Note: the PDK is modified. The flow below ran on IHP SG13G2 with a modified .lib file, in which the cells' delays, pin capacitances and power were randomly rescaled. The results are therefore not those of the original IHP SG13G2. The other PDK files (.lef, .gds, wire RC) are unchanged.

--- config.mk ---
export PLATFORM = ihp-sg13g2
export DESIGN_NAME = alu_const_gen
export DESIGN_NICKNAME = d
export VERILOG_FILES = /design/src/rtl/alu_const_pkg.sv /design/src/rtl/alu_const_gen_daa.sv /design/src/rtl/alu_const_gen.sv
export SDC_FILE = /design/constraint.sdc
export NUM_CORES = 1
export LEC_CHECK = 0
export BUFFER_PORTS_ARGS = -buffer_cell sg13g2_buf_1
export CAP_MARGIN = 0
export CORE_UTILIZATION = 35
export CTS_BUF_LIST = sg13g2_buf_16
export DETAILED_ROUTE_END_ITERATION = 8
export GPL_TIMING_DRIVEN = 0
export LIB_FILES = /design/modified/sg13g2_stdcell_typ_1p20V_25C.lib
export PLACE_DENSITY_LB_ADDON = 0.15
export SYNTH_ARGS = -nofsm -noshare
export SYNTH_HDL_FRONTEND = slang
export SYNTH_SLANG_ARGS = --single-unit
--- constraint.sdc ---
create_clock -name clk -period 2 [get_ports clk]
set_clock_uncertainty 0.05 [all_clocks]
set_input_delay 0.2 -clock clk [delete_from_list [all_inputs] [get_ports clk]]
set_output_delay 0.2 -clock clk [all_outputs]
set_load 0.005 [all_outputs]
--- src/rtl/alu_const_pkg.sv ---
// Shared definitions for the ALU constant-operand generator: request kinds,
// DAA correction constants and thresholds, RST vector stride.
package alu_const_pkg;

    typedef enum logic [2:0] {
        KIND_ZERO   = 3'd0,
        KIND_ONE    = 3'd1,
        KIND_RST    = 3'd2,
        KIND_BIT    = 3'd3,
        KIND_HIMASK = 3'd4,
        KIND_DAA    = 3'd5,
        KIND_INVBIT = 3'd6,
        KIND_RSVD   = 3'd7
    } kind_e;

    localparam logic [7:0] DAA_LO_ADJ    = 8'h06;
    localparam logic [7:0] DAA_HI_ADJ    = 8'h60;
    localparam logic [3:0] DAA_LO_THRESH = 4'd9;
    localparam logic [7:0] DAA_HI_THRESH = 8'h99;
    localparam int         RST_STRIDE    = 8;

endpackage

--- src/rtl/alu_const_gen_daa.sv ---
// Combinational DAA correction detector: decides whether the low nibble
// and/or high nibble of the accumulator needs the 0x06 / 0x60 adjustment.
module alu_daa_detect
    import alu_const_pkg::*;
(
    input  logic [7:0] i_acc,
    input  logic       i_flag_h,
    input  logic       i_flag_c,
    output logic       o_lo,
    output logic       o_hi
);

    assign o_lo = i_flag_h || (i_acc[3:0] > DAA_LO_THRESH);
    assign o_hi = i_flag_c || (i_acc > DAA_HI_THRESH);

endmodule

--- src/rtl/alu_const_gen.sv ---
// Pipelined constant-operand generator for the ALU B-input path.
// Stage 1 captures the request (and DAA compare bits), stage 2 holds the
// formed constant. Valid/ready on both sides, latency 2, throughput 1.
// Build option: define ALU_CONST_DAA_EN to enable the DAA kind; otherwise
// kind 5 is reported as reserved and the DAA inputs are ignored.
module alu_const_gen
    import alu_const_pkg::*;
#(
    parameter int WIDTH = 16
) (
    input  logic             clk,
    input  logic             rst,
    input  logic             in_valid,
    output logic             in_ready,
    input  logic [2:0]       in_kind,
    input  logic [2:0]       in_arg,
    input  logic             in_high,
    input  logic [7:0]       in_acc,
    input  logic             in_flag_h,
    input  logic             in_flag_c,
    output logic             out_valid,
    input  logic             out_ready,
    output logic [WIDTH-1:0] out_low,
    output logic             out_high,
    output logic             out_carry,
    output logic             out_err
);

    typedef struct packed {
        logic [WIDTH-1:0] low;
        logic             carry;
        logic             err;
    } res_t;

    // Build the constant operand for one registered request.
    function automatic res_t form_const(
        input kind_e      k,
        input logic [2:0] a
`ifdef ALU_CONST_DAA_EN
        ,
        input logic       lo,
        input logic       hi
`endif
    );
        res_t r;
        r = '0;
        case (k)
            KIND_ZERO:   r.low = '0;
            KIND_ONE:    r.low = WIDTH'(1);
            KIND_RST:    r.low = WIDTH'(a) * WIDTH'(RST_STRIDE);
            KIND_BIT:    r.low = WIDTH'(1) << a;
            // Upper bytes all ones so an AND leaves them untouched.
            KIND_INVBIT: r.low = ~(WIDTH'(1) << a);
            KIND_HIMASK: begin
                if (WIDTH == 8) r.err = 1'b1;
                else            r.low = ~WIDTH'(8'hFF);
            end
            KIND_DAA: begin
`ifdef ALU_CONST_DAA_EN
                r.low   = WIDTH'((hi ? DAA_HI_ADJ : 8'h00) | (lo ? DAA_LO_ADJ : 8'h00));
                r.carry = hi;
`else
                r.err   = 1'b1;
`endif
            end
            default:     r.err = 1'b1;
        endcase
        return r;
    endfunction

    logic       r_vld_p1;
    kind_e      r_kind_p1;
    logic [2:0] r_arg_p1;
    logic       r_high_p1;

    logic             r_vld_p2;
    logic [WIDTH-1:0] r_low_p2;
    logic             r_high_p2;
    logic             r_carry_p2;
    logic             r_err_p2;

    logic w_s2_load;
    logic w_s1_adv;
    logic w_accept;
    res_t w_res;

    assign w_s2_load = !r_vld_p2 || out_ready;
    assign w_s1_adv  = r_vld_p1 && w_s2_load;
    assign in_ready  = !rst && (!r_vld_p1 || w_s1_adv);
    assign w_accept  = in_valid && in_ready;

`ifdef ALU_CONST_DAA_EN
    logic w_lo;
    logic w_hi;
    logic r_lo_p1;
    logic r_hi_p1;

    alu_daa_detect u_daa (
        .i_acc    (in_acc),
        .i_flag_h (in_flag_h),
        .i_flag_c (in_flag_c),
        .o_lo     (w_lo),
        .o_hi     (w_hi)
    );

    // Stage 1 DAA compare bits, captured with the request.
    always_ff @(posedge clk) begin
        if (w_accept) begin
            r_lo_p1 <= w_lo;
            r_hi_p1 <= w_hi;
        end
    end

    assign w_res = form_const(r_kind_p1, r_arg_p1, r_lo_p1, r_hi_p1);
`else
    logic w_unused_daa;
    assign w_unused_daa = ^{in_acc, in_flag_h, in_flag_c};
    assign w_res = form_const(r_kind_p1, r_arg_p1);
`endif

    // ---- stage 1: request capture ----
    // Stage 1 occupancy: fills on accept, drains when stage 2 takes it.
    always_ff @(posedge clk) begin
        if (rst)           r_vld_p1 <= 1'b0;
        else if (w_accept) r_vld_p1 <= 1'b1;
        else if (w_s1_adv) r_vld_p1 <= 1'b0;
    end

    // Stage 1 request fields, loaded only on acceptance.
    always_ff @(posedge clk) begin
        if (w_accept) begin
            r_kind_p1 <= kind_e'(in_kind);
            r_arg_p1  <= in_arg;
            r_high_p1 <= in_high;
        end
    end

    // ---- stage 2: formed constant ----
    // Stage 2 loads when empty or consumed; holds everything under stall.
    always_ff @(posedge clk) begin
        if (rst) begin
            r_vld_p2   <= 1'b0;
            r_low_p2   <= '0;
            r_high_p2  <= 1'b0;
            r_carry_p2 <= 1'b0;
            r_err_p2   <= 1'b0;
        end else if (w_s2_load) begin
            r_vld_p2 <= r_vld_p1;
            if (r_vld_p1) begin
                r_low_p2   <= w_res.low;
                r_high_p2  <= r_high_p1;
                r_carry_p2 <= w_res.carry;
                r_err_p2   <= w_res.err;
            end
        end
    end

    assign out_valid = r_vld_p2;
    assign out_low   = r_low_p2;
    assign out_high  = r_high_p2;
    assign out_carry = r_carry_p2;
    assign out_err   = r_err_p2;

endmodule

--- ihp-sg13g2_excerpts/config.mk ---
# Excerpt of ihp-sg13g2/config.mk
# A value set with ?= is a default, which the design's own settings replace.
export DONT_USE_CELLS += \
sg13g2_lgcp_1 \
sg13g2_sighold \
sg13g2_slgcp_1 \
sg13g2_dfrbp_2
export MIN_ROUTING_LAYER    ?= Metal2
export MAX_ROUTING_LAYER    ?= Metal5
--- ihp-sg13g2_excerpts/tech.lef ---
# Excerpt of ihp-sg13g2/lef/sg13g2_tech.lef
LAYER Metal2
  TYPE ROUTING ;
  DIRECTION VERTICAL ;
  PITCH 0.48 ;
  WIDTH 0.20 ;
END Metal2
LAYER Metal3
  TYPE ROUTING ;
  DIRECTION HORIZONTAL ;
  PITCH 0.42 ;
  WIDTH 0.20 ;
END Metal3
LAYER Metal4
  TYPE ROUTING ;
  DIRECTION VERTICAL ;
  PITCH 0.48 ;
  WIDTH 0.20 ;
END Metal4
LAYER Metal5
  TYPE ROUTING ;
  DIRECTION HORIZONTAL ;
  PITCH 0.42 ;
  WIDTH 0.20 ;
END Metal5
# Excerpt of ihp-sg13g2/lef/sg13g2_stdcell.lef
SITE CoreSite
  CLASS CORE ;
  SIZE 0.48 BY 3.78 ;
END CoreSite
--- ihp-sg13g2_excerpts/setRC.tcl ---
# Excerpt of ihp-sg13g2/setRC.tcl
# Resistance in kohm and capacitance in pF, per um of wire. Final timing uses extracted values instead.
set_layer_rc -layer Metal2 -resistance 2.53519E-03 -capacitance 1.69121E-04
set_layer_rc -layer Metal3 -resistance 1.54329E-03 -capacitance 1.82832E-04
set_layer_rc -layer Metal4 -resistance 6.31424E-04 -capacitance 1.66454E-04
set_layer_rc -layer Metal5 -resistance 6.84051E-04 -capacitance 8.57431E-05
set_wire_rc -signal -resistance 2.07259E-03 -capacitance 1.73072E-04
set_wire_rc -clock -resistance 2.48603E-03 -capacitance 1.44812E-04
--- ihp-sg13g2_excerpts/modified/cells.lib ---
/* Modified .lib (not the original IHP SG13G2 values) */
/* Excerpt of the modified library that the flow read. Cells: for some kinds of gate, the type with
   the most instances after synthesis (run 1). It also covers part of the worst setup path after
   synthesis (run 1). Some of that path's arcs have their delay table, with only the index points
   near the path's slews and loads. Of an arc's conditions, only those that set its delay on the
   path are kept. Further tables are examples, with their first few index points only. Other cells,
   attributes and tables are omitted. */
/* /design/modified/sg13g2_stdcell_typ_1p20V_25C.lib (modified) */
library (sg13g2_stdcell_typ_1p20V_25C) {
  delay_model : table_lookup;
  capacitive_load_unit (1,pf);
  leakage_power_unit : "1pW";
  time_unit : "1ns";
  voltage_unit : "1V";
  input_threshold_pct_fall : 50;
  input_threshold_pct_rise : 50;
  nom_voltage : 1.2;
  output_threshold_pct_fall : 50;
  output_threshold_pct_rise : 50;
  slew_lower_threshold_pct_fall : 20;
  slew_lower_threshold_pct_rise : 20;
  slew_upper_threshold_pct_fall : 80;
  slew_upper_threshold_pct_rise : 80;
  power_lut_template (POWER_7x7ds1) {
    variable_1 : input_transition_time;
    variable_2 : total_output_net_capacitance;
  }
  lu_table_template (TIMING_DELAY_7x7ds1) {
    variable_1 : input_net_transition;
    variable_2 : total_output_net_capacitance;
  }
  power_lut_template (passive_POWER_7x1ds1) {
    variable_1 : input_transition_time;
  }
  cell (sg13g2_a21oi_1) {
    area : 9.072;
    cell_leakage_power : 109.898;
    pin (Y) {
      direction : "output";
      function : "!((A1*A2)+B1)";
      max_capacitance : 0.3;
      timing () {
        related_pin : "A1";
        timing_sense : negative_unate;
        timing_type : combinational;
        cell_rise (TIMING_DELAY_7x7ds1) {
          index_1 ("0.0186, 0.0966");
          index_2 ("0.001, 0.0234, 0.039");
          values ( \
            "0.050663, 0.192999, 0.290235", \
            "0.0784596, 0.228055, 0.325749" \
          );
        }
      }
      internal_power () {
        related_pin : "B1";
        rise_power (POWER_7x7ds1) {
          index_1 ("0.0186, 0.0966");
          index_2 ("0.001, 0.0234");
          values ( \
            "0.00196225, 0.00235377", \
            "0.00191024, 0.00213601" \
          );
        }
      }
    }
    pin (A1) {
      direction : "input";
      capacitance : 0.00262211;
    }
    pin (A2) {
      direction : "input";
      capacitance : 0.00265306;
    }
    pin (B1) {
      direction : "input";
      capacitance : 0.00250411;
    }
  }
  cell (sg13g2_buf_1) {
    area : 7.2576;
    cell_leakage_power : 169.888;
    pin (X) {
      direction : "output";
      function : "A";
      max_capacitance : 0.3;
    }
    pin (A) {
      direction : "input";
      capacitance : 0.00185598;
    }
  }
  cell (sg13g2_buf_4) {
    area : 14.5152;
    pin (X) {
      direction : "output";
      function : "A";
      max_capacitance : 1.2;
      timing () {
        related_pin : "A";
        timing_sense : positive_unate;
        timing_type : combinational;
        cell_rise (TIMING_DELAY_7x7ds1) {
          index_1 ("0.0186, 0.0966");
          index_2 ("0.001, 0.0936");
          values ( \
            "0.116215, 0.240214", \
            "0.184602, 0.310541" \
          );
        }
      }
    }
    pin (A) {
      direction : "input";
      capacitance : 0.00303576;
    }
  }
  cell (sg13g2_dfrbpq_1) {
    area : 48.9888;
    cell_leakage_power : 750.459;
    pin (Q) {
      direction : "output";
      function : "IQ";
      max_capacitance : 0.3;
      timing () {
        related_pin : "CLK";
        timing_sense : non_unate;
        timing_type : rising_edge;
        cell_rise (TIMING_DELAY_7x7ds1) {
          index_1 ("0.0186, 0.0966, 0.174");
          index_2 ("0.001, 0.0234");
          values ( \
            "0.167254, 0.237065", \
            "0.207455, 0.277881", \
            "0.234921, 0.305218" \
          );
        }
      }
    }
    pin (CLK) {
      direction : "input";
      capacitance : 0.00285277;
      internal_power () {
        rise_power (passive_POWER_7x1ds1) {
          index_1 ("0.0186, 0.0966");
          values ( \
            "0.00784323, 0.00756895" \
          );
        }
      }
    }
    pin (D) {
      direction : "input";
      capacitance : 0.00146221;
    }
    pin (RESET_B) {
      direction : "input";
      capacitance : 0.00523926;
    }
    ff (IQ,IQN) {
      clear : "RESET_B'";
      clocked_on : "CLK";
      next_state : "D";
    }
  }
  cell (sg13g2_inv_1) {
    area : 5.4432;
    cell_leakage_power : 50.4026;
    pin (Y) {
      direction : "output";
      function : "!(A)";
      max_capacitance : 0.3;
      timing () {
        related_pin : "A";
        timing_sense : negative_unate;
        timing_type : combinational;
        cell_fall (TIMING_DELAY_7x7ds1) {
          index_1 ("0.0186, 0.0966");
          index_2 ("0.001, 0.0234");
          values ( \
            "0.0192873, 0.0699838", \
            "0.0384937, 0.114314" \
          );
        }
      }
    }
    pin (A) {
      direction : "input";
      capacitance : 0.00235131;
    }
  }
  cell (sg13g2_mux2_1) {
    area : 18.144;
    cell_leakage_power : 206.925;
    pin (X) {
      direction : "output";
      function : "(!S*A0)+(S*A1)";
      max_capacitance : 0.3;
      timing () {
        related_pin : "S";
        timing_sense : negative_unate;
        timing_type : combinational;
        when : "(A0 * !A1)";
        cell_fall (TIMING_DELAY_7x7ds1) {
          index_1 ("0.0966, 0.174");
          index_2 ("0.001, 0.0234, 0.039");
          values ( \
            "0.192631, 0.266557, 0.307156", \
            "0.216458, 0.290251, 0.331017" \
          );
        }
      }
      internal_power () {
        related_pin : "S";
        rise_power (POWER_7x7ds1) {
          index_1 ("0.0186, 0.0966");
          index_2 ("0.001, 0.0234");
          values ( \
            "0.0084414, 0.00879535", \
            "0.00835645, 0.00869246" \
          );
        }
      }
    }
    pin (A0) {
      direction : "input";
      capacitance : 0.00297519;
    }
    pin (A1) {
      direction : "input";
      capacitance : 0.00308653;
    }
    pin (S) {
      direction : "input";
      capacitance : 0.00540383;
    }
  }
  cell (sg13g2_nand3_1) {
    area : 9.072;
    cell_leakage_power : 114.212;
    pin (Y) {
      direction : "output";
      function : "!(A*B*C)";
      max_capacitance : 0.3;
      timing () {
        related_pin : "A";
        timing_sense : negative_unate;
        timing_type : combinational;
        cell_rise (TIMING_DELAY_7x7ds1) {
          index_1 ("0.0186, 0.0966");
          index_2 ("0.001, 0.0234, 0.039");
          values ( \
            "0.0307423, 0.107265, 0.159151", \
            "0.059153, 0.158842, 0.212396" \
          );
        }
      }
    }
    pin (A) {
      direction : "input";
      capacitance : 0.00270698;
    }
    pin (B) {
      direction : "input";
      capacitance : 0.00282892;
    }
    pin (C) {
      direction : "input";
      capacitance : 0.00280042;
    }
  }
  cell (sg13g2_nor2_1) {
    area : 7.2576;
    cell_leakage_power : 96.1913;
    pin (Y) {
      direction : "output";
      function : "!(A+B)";
      max_capacitance : 0.3;
    }
    pin (A) {
      direction : "input";
      capacitance : 0.00361841;
    }
    pin (B) {
      direction : "input";
      capacitance : 0.00347368;
    }
  }
  cell (sg13g2_nor3_1) {
    area : 9.072;
    pin (Y) {
      direction : "output";
      function : "!(A+B+C)";
      max_capacitance : 0.3;
      timing () {
        related_pin : "B";
        timing_sense : negative_unate;
        timing_type : combinational;
        cell_rise (TIMING_DELAY_7x7ds1) {
          index_1 ("0.0186, 0.0966, 0.174");
          index_2 ("0.001, 0.0234");
          values ( \
            "0.0806015, 0.305286", \
            "0.109026, 0.33775", \
            "0.127038, 0.3674" \
          );
        }
      }
    }
    pin (A) {
      direction : "input";
      capacitance : 0.00358307;
    }
    pin (B) {
      direction : "input";
      capacitance : 0.00359649;
    }
    pin (C) {
      direction : "input";
      capacitance : 0.00344952;
    }
  }
  cell (sg13g2_o21ai_1) {
    area : 9.072;
    cell_leakage_power : 164.632;
    pin (Y) {
      direction : "output";
      function : "!((A1+A2)*B1)";
      max_capacitance : 0.3;
      timing () {
        related_pin : "A1";
        timing_sense : negative_unate;
        timing_type : combinational;
        cell_rise (TIMING_DELAY_7x7ds1) {
          index_1 ("0.0186, 0.0966, 0.174");
          index_2 ("0.001, 0.0234");
          values ( \
            "0.0855571, 0.286243", \
            "0.122046, 0.327721", \
            "0.145772, 0.363219" \
          );
        }
      }
    }
    pin (A1) {
      direction : "input";
      capacitance : 0.00276467;
    }
    pin (A2) {
      direction : "input";
      capacitance : 0.00273929;
    }
    pin (B1) {
      direction : "input";
      capacitance : 0.0026319;
    }
  }
  cell (sg13g2_tiehi) {
    area : 7.2576;
    cell_leakage_power : 102.196;
    pin (L_HI) {
      direction : "output";
      function : "1";
    }
  }
}
# results with the modified .lib
=== Use of the excerpt's cells after synthesis (run 1) ===
{| class="wikitable"
|+ Instances and area
! cell !! count !! total area (µm²)
|-
| dfrbpq_1 || 20 || 979.8
|-
| a21oi_1 || 12 || 108.9
|-
| mux2_1 || 11 || 199.6
|-
| nand3_1 || 9 || 81.6
|-
| o21ai_1 || 9 || 81.6
|-
| buf_1 || 8 || 58.1
|-
| nor2_1 || 8 || 58.1
|-
| nor3_1 || 4 || 36.3
|-
| inv_1 || 4 || 21.8
|-
| buf_4 || 3 || 43.5
|-
| tiehi || 1 || 7.3
|-
| other types (13) || 23 || 263.1
|-
| all cells || 112 || 1939.6
|}

=== Slew, load and delay along the worst setup path after synthesis (run 1) ===
No wires, ideal clock.

* Path type: register to register
* Clock arrival at the launching flip-flop: 0.0000 ns

{| class="wikitable"
|+ Arcs
! cell !! timing arc !! edges !! input transition (ns) !! fanout !! load (pF) !! cell delay (ns) !! output arrival (ns)
|-
| dfrbpq_1 || CLK to Q || rise to rise || 0.0000 || 1 || 0.0032 || 0.1644 || 0.1644
|-
| buf_4 || A to X || rise to rise || 0.0272 || 10 || 0.0311 || 0.1642 || 0.3286
|-
| inv_1 || A to Y || rise to fall || 0.0787 || 2 || 0.0063 || 0.0508 || 0.3794
|-
| nor3_1 || B to Y || fall to rise || 0.0359 || 1 || 0.0054 || 0.1317 || 0.5111
|-
| mux2_1 || S to X || rise to fall || 0.1258 || 1 || 0.0027 || 0.2072 || 0.7183
|-
| o21ai_1 || A1 to Y || fall to rise || 0.0405 || 1 || 0.0014 || 0.0999 || 0.8182
|}

* Arrival: 0.8182 ns
* Required time: 1.7994 ns
* Setup slack: 0.9812 ns

# results with the modified .lib
==> results of run 1 <==
## through the flow
| stage | cell area, µm² | hold WS (ns) | setup WS [ns] | util (%) |
|---|---|---|---|---|
| global placement | 2290 | 0.254 | 0.800 | 43.1 |
| floorplan | 2080 | 0.244 | 0.981 | - |
| global route | 2560 | 0.0818 | 0.537 | 48.2 |
| detailed placement | 2330 | 0.261 | 0.625 | 43.9 |
| finish | 2560 | 0.0894 | 0.609 | 48.2 |
| CTS | 2560 | 0.0834 | 0.610 | 48.2 |
## power groups by stage
| stage | combinational (mW) | sequential (mW) | clock, mW |
|---|---|---|---|
| floorplan | 0.100 | 0.425 | 0 |
| global route | 0.154 | 0.424 | 0.362 |
| detailed placement | 0.137 | 0.426 | 0 |
| finish | 0.135 | 0.421 | 0.336 |
| global placement | 0.129 | 0.426 | 0 |
| CTS | 0.137 | 0.422 | 0.346 |
## kinds of logic (layout without fill, tap and decap cells)
family                 after synthesis  count (layout)  synth area share (%)
other                                2              21                 0.748
muxes                               11              11                  10.3
AOI/OAI and AO/OA                   23              23                  11.1
buffers and inverters               18              58                  9.26
DFF                                 20              20                  50.5
and+or+nand+nor                     38              38                  18.1
## worst register-to-register path: stages (launching register included)
cell and delay (ns):
dfrbpq_1 0.19, buf_4 0.14, buf_1 0.28, inv_1 0.09
nor3_1 0.15, mux2_1 0.21, o21ai_1 0.12
## layout make-up
| class | instances | area share (%) |
|---|---|---|
| clock buffers | 5 | 8.87 |
| inverters | 4 | 0.851 |
| plain buffers | 14 | 6.17 |
| multi-input cells | 72 | 29.9 |
| repair buffers | 35 | 9.93 |
| flip-flops and latches | 20 | 38.3 |
| tie cells | 21 | 5.96 |
## layer usage
metal / part of all wire [%] / vias up / wire (µm) / global-route usage (%)
Metal1: - / 493 / - / -
Metal2: 55 / 364 / 1900 / 11.1
Metal3: 43 / 11 / 1500 / 6.45
Metal4: 1.9 / 0 / 67 / 0.282
Metal5: 0 / - / 0 / 0
## cell usage in the layout, fill, tap and decap left out
cell	instances
nor2b_2	2
nand2b_2	2
dfrbpq_1	20
nand3b_1	2
nor2b_1	3
nand2_2	1
tielo	1
buf_2	1
mux2_1	11
nand3_1	9
buf_16	5
inv_1	4
o21ai_1	9
nand2b_1	1
buf_1	43
nor4_1	1
buf_8	2
tiehi	20
nand2_1	5
a221oi_1	1
nor2_1	8
nor3_1	4
a21oi_1	12
buf_4	3
a22oi_1	1
## flip-flops by register name, summed over array words and instances, names as in the netlist
register   flops
r_kind_p1      3
out_valid      1
out_low        9
r_vld_p1       1
out_err        1
r_arg_p1       3
out_high       1
r_high_p1      1
## path summary, 6_finish.rpt
check	end	slack [ns]	cells past startpoint
worst max-delay path	out_low[2]$_SDFFE_PP0P_	0.61	6
worst min-delay path	out_high$_SDFFE_PP0P_	0.09	2
worst min register to register	out_high$_SDFFE_PP0P_	0.27	2
worst max register to register	out_low[2]$_SDFFE_PP0P_	0.61	6
==> summary.txt, run 1 <==
Finish
  • Layout Cells excl Fill: 171
  • Area Growth Syn to Fin: 31.9%
  • ANT cells: 0
  • Share of layout cells above drive strength 1: 9.36%
  • FF+latch area: 980 µm²
  • Footprint of the multi-input gates: 766 µm²
  • Layout filler cell count: 324
  • Post-layout nets: 194

Place
  • GP Congestion: 0.525
  • IO Port Bufs: 29
  • DP Cell Count: 166
  • Dpl hpwl: 2820 µm

Global route
  • All-Layer GR Usage: 4.30%
  • Vias in the first global route: 931
  • Largest net degree at the start of global routing: 9
  • Wire length of the first global-routing pass: 5660 µm
  • Grt ovf: 0
  • Initial antenna violation count: 0

Clock tree
  • Post-CTS resize count: 0
  • CTS tree: built
  • Clock tree sinks: 20
  • Setup bufs post-CTS: 0
  • Clk Latency, worst-skew pair: 0.22 ns
  • Worst-case clock buffer depth: 2
  • Clock transition at path regs: 0.04 ns
  • # hold bufs at CTS: 0
  • Num CTS Buffers: 5
  • H-Tree Depth: 2
  • CTS root buffer: buf_16

Critical path
  • CP delay by family, top: buffers and inverters
  • Worst Path Max Fanout: 8
  • CP Capture Type: flop
  • CP startpoint: r_arg_p1[1]$_DFFE_PP_
  • Worst path buffer plus inverter count: 3
  • CP Launch Type: flop
  • Reg-to-reg startpoint: r_arg_p1[1]$_DFFE_PP_
  • Crit path arrival time: 1.41 ns
  • CP peak stage delay: 0.28 ns
  • Crit path cell chain: buf_4 -> buf_1 -> inv_1 -> nor3_1 -> mux2_1 -> o21ai_1
  • Worst path required time: 2.01 ns
  • Critical-path top delay cell: buf_1
  • Setup CP Type: reg2reg

Hold path
  • Hold crit path type: in2reg
  • Min-delay src: rst

Synthesis
  • Top-count cell post-synth: dfrbpq_1
  • Synthesized area: 1940 µm²
  • Top cell type's share of synthesized area: 50.5%
  • Largest area contributor in the netlist: dfrbpq_1
  • Post-synthesis sequential area ratio: 50.5%
  • Mapped Cells: 112
  • Commonest cells post-synth: 20 x dfrbpq_1, 12 x a21oi_1, 11 x mux2_1, 9 x nand3_1, 9 x o21ai_1
  • Synth Warn #: 1
  • Yosys cell types: 24
  • Largest cells by area after synthesis: dfrbpq_1 51%, mux2_1 10%, a21oi_1 5.6%
  • Syn Area/Cell: 17.3 µm²
  • Prevailing post-synth register cell: dfrbpq_1
  • Synth Register Bits: 20

STA
  • Final number of max-transition violations: 0
  • Minimum clock period: 1.39 ns
  • RSZ-0062 raised after global routing: no
  • Pins over their fanout limit: 0
  • Final setup violation count: 0
  • Final hold viol count: 0
  • Highest clock rate: 0.719 GHz
  • Fin Setup TNS: 0 ns
  • Period Utilization, post-route: 69.5%
  • Worst-Margin Slew: 0.271 ns
  • Worst rel slew slack: 89.2%

Route
  • Antenna viol nets, final: 0
  • TritonRoute pass-1 iters: 4
  • Vias per inst: 5.08
  • Routed len/inst: 20.3 µm
  • Final WL: 3470 µm
  • Post-route DRC: 0
  • Drt initial violations: 52
  • Via count: 868

Power
  • Pwr Total: 0.893 mW
  • Internal: 0.688 mW
  • VDD IR max: 2.88 mV
  • Pwr dens: 349 nW/µm²
  • Sw frac: 22.8%
  • Lkg Pwr: 314 nW
  • Seq pwr share: 47.2%
  • Comb power frac: 15.1%
  • Clock power share: 37.7%
  • Psw: 0.204 mW

Floorplan
  • # rows: 19
  • Starting Density: 36.5%
  • Die H: 109 µm
  • Die width: 109 µm
  • # Taps: 0
  • Core Footprint: 5310 µm²
  • Io pins: 42
  • Die area: 12,000 µm²

Flow run
  • Number of max-cap violations: 0

Run status
  • Outcome: finished, final reports clean
Note: power is estimated with default switching activity, not from simulation.
==> inputs of run 2 (changes only) <==
ABC_AREA = 1   (was unset)
clock period = 1.15 ns   (was 2 ns; I/O delays follow)
# results with the modified .lib
==> summary.txt, run 2 <==
Floorplan
  • Die width: 111 µm (+1.0%)
  • # Taps: 0 (unchanged)
  • # rows: 19 (unchanged)
  • Io pins: 42 (unchanged)
  • Die H: 111 µm (+1.0%)
  • Die area: 12,200 µm² (+2.1%)
  • Core Footprint: 5380 µm² (+1.3%)
  • Starting Density: 37.2% (+0.64 points)

Synthesis
  • Mapped Cells: 130 (+16%)
  • Prevailing post-synth register cell: dfrbpq_1
  • Synth Register Bits: 20 (unchanged)
  • Synth Warn #: 1 (unchanged)
  • Top-count cell post-synth: a21oi_1
  • Synthesized area: 2000 µm² (+3.1%)
  • Yosys cell types: 21 (-13%)
  • Commonest cells post-synth: 23 x a21oi_1, 20 x dfrbpq_1, 18 x nand2_1, 11 x inv_1, 11 x nor2_1
  • Post-synthesis sequential area ratio: 49.0% (-1.5 points)
  • Largest cells by area after synthesis: dfrbpq_1 49%, a21oi_1 10%, nand2_1 6.5%
  • Syn Area/Cell: 15.4 µm² (-11%)
  • Largest area contributor in the netlist: dfrbpq_1
  • Top cell type's share of synthesized area: 49.0% (-1.5 points)

Critical path
  • CP Launch Type: flop
  • Register-to-register setup slack: 0.05 ns (-0.56 ns)
  • Worst reg2reg path endpoint: r_arg_p1[2]$_DFFE_PP_
  • Reg-to-reg startpoint: r_vld_p1$_SDFFE_PP0P_
  • Reg2Reg Depth: 7 (+1)
  • CP Capture Type: flop
  • Worst Path Max Fanout: 8 (unchanged)
  • CP startpoint: r_vld_p1$_SDFFE_PP0P_
  • Setup CP Type: reg2reg
  • Worst path required time: 1.19 ns (-0.82 ns)
  • Crit path arrival time: 1.14 ns (-0.27 ns)

STA
  • Worst-Margin Slew: 0.242 ns (-0.0286 ns)
  • Final setup violation count: 0 (unchanged)
  • Pins over their fanout limit: 0 (unchanged)
  • Period Utilization, post-route: 95.5% (+26 points)
  • Highest clock rate: 0.910 GHz (+27%)
  • Final number of max-transition violations: 0 (unchanged)
  • Setup ws final: 0.0515 ns (-0.558 ns)
  • Minimum clock period: 1.10 ns (-0.292 ns)
  • Final hold viol count: 0 (unchanged)
  • Fin Setup TNS: 0 ns (unchanged)
  • RSZ-0062 raised after global routing: yes
  • Worst rel slew slack: 90.3% (+1.1 points)

Global route
  • Wire length of the first global-routing pass: 6170 µm (+9.0%)
  • Initial antenna violation count: 0 (unchanged)
  • Grt ovf: 0 (unchanged)
  • Largest net degree at the start of global routing: 9 (unchanged)
  • Vias in the first global route: 1,013 (+8.8%)
  • All-Layer GR Usage: 4.69% (+0.39 points)

Finish
  • ANT cells: 0 (unchanged)
  • Share of layout cells above drive strength 1: 16.6% (+7.2 points)
  • Largest register FFs: 9 (unchanged)
  • Area Growth Syn to Fin: 38.6%
  • Fin util: 51.5% (+3.3 points)
  • Highest-count cells in the layout ignoring fill and taps: 40 x buf_1, 22 x a21oi_1, 20 x tiehi
  • Post-layout nets: 216 (+11%)
  • Most common cell after layout, fill and taps aside: buf_1

Route
  • Via count: 951 (+9.6%)
  • Metal4 Routed Length: 38 µm (-43%)
  • Final WL: 3690 µm (+6.3%)
  • DR WL Metal3: 1640 µm (+9.7%)
  • Routed len/inst: 19.1 µm (-5.9%)
  • Uppermost routed layer: Metal4
  • Antenna viol nets, final: 0 (unchanged)
  • Drt initial violations: 58 (+12%)
  • Metal2 WL: 2000 µm (+5.3%)
  • TritonRoute pass-1 iters: 4 (unchanged)
  • Post-route DRC: 0 (unchanged)
  • Vias per inst: 4.93 (-2.9%)

Clock tree
  • CTS tree: built
  • CTS root buffer: buf_16
  • Num CTS Buffers: 5 (unchanged)
  • Clock transition at path regs: 0.03 ns (about the same)
  • Clk Latency, worst-skew pair: 0.23 ns (about the same)
  • Worst-case clock buffer depth: 2 (unchanged)
  • Clock tree sinks: 20 (unchanged)
  • H-Tree Depth: 2 (unchanged)

Power
  • Pwr dens: 534 nW/µm² (+53%)
  • Psw: 0.333 mW (+63%)
  • Clock power share: 39.2% (+1.5 points)
  • Lkg Pwr: 301 nW (-4.2%)
  • Sw frac: 22.5% (-0.32 points)
  • Comb power frac: 11.5% (-3.6 points)
  • VDD IR max: 2.34 mV (-19%)
  • Seq pwr share: 49.3% (+2.1 points)
  • Internal: 1.15 mW (+67%)

Flow run
  • Number of max-cap violations: 0 (unchanged)

Hold path
  • Hold crit path type: in2reg
  • Min-delay src: in_kind[1]
  • WHS Endpoint: r_kind_p1[1]$_DFFE_PP_
  • Hold Path Depth: 3 (+1)

Place
  • Pre-CTS WS: -0.597 ns (-1.22 ns)
  • Dpl hpwl: 2950 µm (+4.4%)
  • GP Congestion: 0.472 (-10%)
  • IO Port Bufs: 29 (unchanged)

Run status
  • Outcome: finished, final reports clean
==> run 2: changes by cell type after synthesis, moves of 3 or more <==
cell	before	now
a21oi_2	0	7
a21oi_1	12	23
nor3_1	4	1
nand2_1	5	18
nor2_1	8	11
inv_1	4	11
mux2_1	11	0
==> run 2: worst max-delay path by stage <==
stage	endpoint	slack (ns)	cells past startpoint
finish	r_arg_p1[2]$_DFFE_PP_	0.05	7
CTS	r_arg_p1[2]$_DFFE_PP_	0.01	7
global placement	r_kind_p1[2]$_DFFE_PP_	0.03	8
global route	in_ready	-0.04	4
detailed placement	r_arg_p1[2]$_DFFE_PP_	-0.60	9
floorplan	r_arg_p1[2]$_DFFE_PP_	0.14	6
==> run 2: power by group through the flow <==
stage	sequential (mW)	clock (mW)	combinational, mW
finish	0.729	0.581	0.170
global route	0.734	0.626	0.199
CTS	0.727	0.595	0.164
detailed placement	0.734	0	0.156
global placement	0.733	0	0.149
floorplan	0.729	0	0.108
==> run 2: cell type report <==
cell class	count	area (µm²)
clock buffers	5	227
multi-input cells	83	753
flip-flops and latches	20	982
fillers	325	2610
plain buffers	12	196
repair buffers	39	368
inverters	13	92.5
tie cells	21	152
==> run 2: worst max-delay path, stage by stage (launching register included) <==
cell and delay, ns:
dfrbpq_1 0.19, nand3_1 0.06, nand3_1 0.12, buf_8 0.18, buf_16 0.13, buf_16 0.13
nor2_2 0.06, a21oi_2 0.04
==> run 2: timing repair <==
| action | 4_1_cts | 5_1_grt |
|---|---|---|
| pin swaps | 1 | 2 |
| hold buffers | 1 | 0 |
| setup buffers | 1 | 3 |
| endpoints found under the setup margin | 16 | 18 |
| resized for setup | 9 | 11 |
| endpoints found under the hold margin | 1 | 0 |
==> run 2: logic make-up (layout without fill, tap and decap cells) <==
kind of cell	after synthesis	count (layout)	synth area share, %
simple gates	46	46	18.5
other cells	2	21	0.726
buf+inv	25	69	13.1
flops	20	20	49.0
compound gates	37	37	18.7
==> run 2: per-layer routing <==
metal / track usage, % / vias to the layer above
Metal4: 0 / 0
Metal1: - / 544
Metal2: 12.1 / 401
Metal5: 0 / -
Metal3: 7.25 / 6
==> run 2: metrics by stage <==
stage	hold slack, ns	total power [mW]	instances	instance area [µm²]
2_1_floorplan	0.183	0.837	149	2140
3_3_place_gp	0.238	0.882	178	2350
3_5_place_dp	0.219	0.889	183	2380
4_1_cts	0.0589	1.49	190	2690
5_1_grt	0.0759	1.56	193	2770
6_report	0.0698	1.48	193	2770
==> inputs of run 3 (changes only) <==
clock period = 1.25 ns   (was 1.15 ns; I/O delays follow)
# results with the modified .lib
==> summary.txt, run 3 (same netlist as run 2, synthesis figures left out) <==
Power
  • Comb power frac: 11.1% (-0.4 points)
  • VDD IR max: 1.82 mV (-22%)
  • Pwr Total: 1.35 mW (-8.8%)
  • Lkg Pwr: 308 nW (+2.1%)
  • Pwr dens: 501 nW/µm² (-6.3%)
  • Clock power share: 39.4% (+0.2 points)
  • Seq pwr share: 49.5% (+0.2 points)
  • Psw: 0.300 mW (-10%)
  • Internal: 1.05 mW (-8.5%)
  • Sw frac: 22.2% (-0.28 points)

STA
  • Period Utilization, post-route: 93.1% (-2.4 points)
  • Minimum clock period: 1.16 ns (+0.0651 ns)
  • Pins over their fanout limit: 0 (unchanged)
  • RSZ-0062 raised after global routing: no
  • Worst-Margin Slew: 0.227 ns (-0.0153 ns)
  • Final setup violation count: 0 (unchanged)
  • Highest clock rate: 0.859 GHz (-5.6%)
  • Worst rel slew slack: 91.0% (+0.61 points)
  • Final hold viol count: 0 (unchanged)
  • Fin Setup TNS: 0 ns (unchanged)
  • Setup ws final: 0.0863 ns (+0.0349 ns)
  • Fin Hold WS: 0.0814 ns (+0.0115 ns)
  • Final number of max-transition violations: 0 (unchanged)

Critical path
  • Crit path arrival time: 1.21 ns (+0.07 ns)
  • CP Capture Type: flop
  • CP peak stage delay: 0.19 ns (about the same)
  • Reg-to-reg startpoint: r_vld_p1$_SDFFE_PP0P_
  • Levels on crit path: 7 (unchanged)
  • Worst path buffer plus inverter count: 3 (unchanged)
  • CP delay by family, top: buffers and inverters
  • Critical-path top delay cell: dfrbpq_1
  • Crit path to: r_arg_p1[2]$_DFFE_PP_
  • CP Launch Type: flop
  • CP startpoint: r_vld_p1$_SDFFE_PP0P_
  • Setup CP Type: reg2reg
  • Register-to-register setup slack: 0.09 ns (+0.03 ns)
  • Worst reg2reg path endpoint: r_arg_p1[2]$_DFFE_PP_
  • Crit path cell chain: nand3_1 -> nand3_1 -> buf_8 -> buf_16 -> buf_8 -> nor2_2 -> a21oi_2
  • Worst Path Max Fanout: 8 (unchanged)
  • Reg2Reg Depth: 7 (unchanged)
  • Worst path required time: 1.29 ns (+0.10 ns)

Finish
  • Layout filler cell count: 330 (+1.5%)
  • Most common cell after layout, fill and taps aside: buf_1
  • Largest register FFs: 9 (unchanged)
  • Fin area: 2690 µm² (-2.8%)
  • Highest-count cells in the layout ignoring fill and taps: 41 x buf_1, 23 x a21oi_1, 20 x dfrbpq_1, 20 x tiehi, 18 x nand2_1
  • Fin util: 50.1% (-1.4 points)
  • Layout Cells excl Fill: 192 (-0.52%)
  • Post-layout nets: 215 (-0.46%)
  • Area Growth Syn to Fin: 34.8%
  • ANT cells: 0 (unchanged)
  • Share of layout cells above drive strength 1: 13.0% (-3.6 points)

Route
  • Metal2 WL: 2010 µm (+0.20%)
  • Vias per inst: 4.90 (-0.64%)
  • Final WL: 3620 µm (-1.9%)
  • Uppermost routed layer: Metal4
  • Antenna viol nets, final: 0 (unchanged)
  • Drt initial violations: 55 (-5.2%)
  • Metal4 Routed Length: 34 µm (-11%)
  • DR WL Metal3: 1570 µm (-4.1%)
  • Via count: 940 (-1.2%)
  • Post-route DRC: 0 (unchanged)
  • TritonRoute pass-1 iters: 4 (unchanged)
  • Routed len/inst: 18.8 µm (-1.4%)

Place
  • Placement Cell Area: 2380 µm² (unchanged)
  • IO Port Bufs: 29 (unchanged)
  • Dpl hpwl: 2950 µm (unchanged)
  • DP Cell Count: 183 (unchanged)
  • Pre-CTS WS: -0.507 ns (+0.0900 ns)
  • GP Congestion: 0.472 (unchanged)

Floorplan
  • Io pins: 42 (unchanged)
  • # Taps: 0 (unchanged)
  • Die H: 111 µm (unchanged)
  • Die width: 111 µm (unchanged)
  • Die area: 12,200 µm² (unchanged)
  • # rows: 19 (unchanged)
  • Core Footprint: 5380 µm² (unchanged)
  • Starting Density: 37.2% (unchanged)

Global route
  • Vias in the first global route: 1,015 (+0.20%)
  • Largest net degree at the start of global routing: 9 (unchanged)
  • All-Layer GR Usage: 4.68% (-0.0084 points)
  • Grt ovf: 0 (unchanged)
  • Wire length of the first global-routing pass: 6160 µm (-0.11%)
  • Initial antenna violation count: 0 (unchanged)

Clock tree
  • Clock tree sinks: 20 (unchanged)
  • Clock transition at path regs: 0.03 ns (about the same)
  • H-Tree Depth: 2 (unchanged)
  • CTS tree: built
  • Worst-case clock buffer depth: 2 (unchanged)
  • Clk Latency, worst-skew pair: 0.22 ns (about the same)
  • CTS root buffer: buf_16
  • Num CTS Buffers: 5 (unchanged)

Flow run
  • Number of max-cap violations: 0 (unchanged)

Hold path
  • Hold crit path type: in2reg

Run status
  • Outcome: finished, final reports clean
==> run 3: what timing repair did <==
item | 4_1_cts | 5_1_grt
pin swaps | 0 | 1
setup buffers | 0 | 3
setup endpoints to repair | 6 | 10
cloned | 0 | 0
endpoints found under the hold margin | 1 | 0
resized for setup | 5 | 4
hold buffers | 1 | 0
==> run 3: power groups by stage <==
stage | Combinational [mW] | Clock [mW] | Sequential, mW
after floorplan | 0.0989 | 0 | 0.671
after global placement | 0.137 | 0 | 0.674
after detailed placement | 0.143 | 0 | 0.675
after CTS | 0.148 | 0.548 | 0.669
after global routing | 0.175 | 0.574 | 0.674
final | 0.149 | 0.532 | 0.668
==> run 3: routing by layer <==
| layer | vias to the layer above | track usage (%) |
|---|---|---|
| Metal1 | 544 | - |
| Metal4 | 0 | 0 |
| Metal3 | 6 | 7.16 |
| Metal2 | 390 | 12.2 |
| Metal5 | - | 0 |
==> run 3: worst min-delay path by stage <==
stage | start | to | slack [ns] | depth (start not counted)
floorplan | in_arg[2] | r_arg_p1[2]$_DFFE_PP_ | 0.19 | 2
global placement | rst | out_low[7]$_SDFFE_PP0P_ | 0.25 | 2
detailed placement | rst | out_low[6]$_SDFFE_PP0P_ | 0.23 | 2
CTS | in_kind[1] | r_kind_p1[1]$_DFFE_PP_ | 0.07 | 3
global route | in_arg[1] | r_arg_p1[1]$_DFFE_PP_ | 0.08 | 3
finish | in_kind[1] | r_kind_p1[1]$_DFFE_PP_ | 0.08 | 3
==> run 3: cell type report <==
cell class,count,area [µm²],area share (%)
inverters,13,88.9,3.30
tie cells,21,152,5.66
clock buffers,5,227,8.42
flip-flops and latches,20,980,36.4
plain buffers,12,181,6.73
repair buffers,38,321,11.9
multi-input cells,83,744,27.6
==> run 3: tightest hold or removal path, delay by kind of cell <==
kind                   cells  cell delay, ns
buffers and inverters      1            0.08
AND/OR/NAND/NOR            1            0.05
AO/OA/AOI/OAI              1            0.03
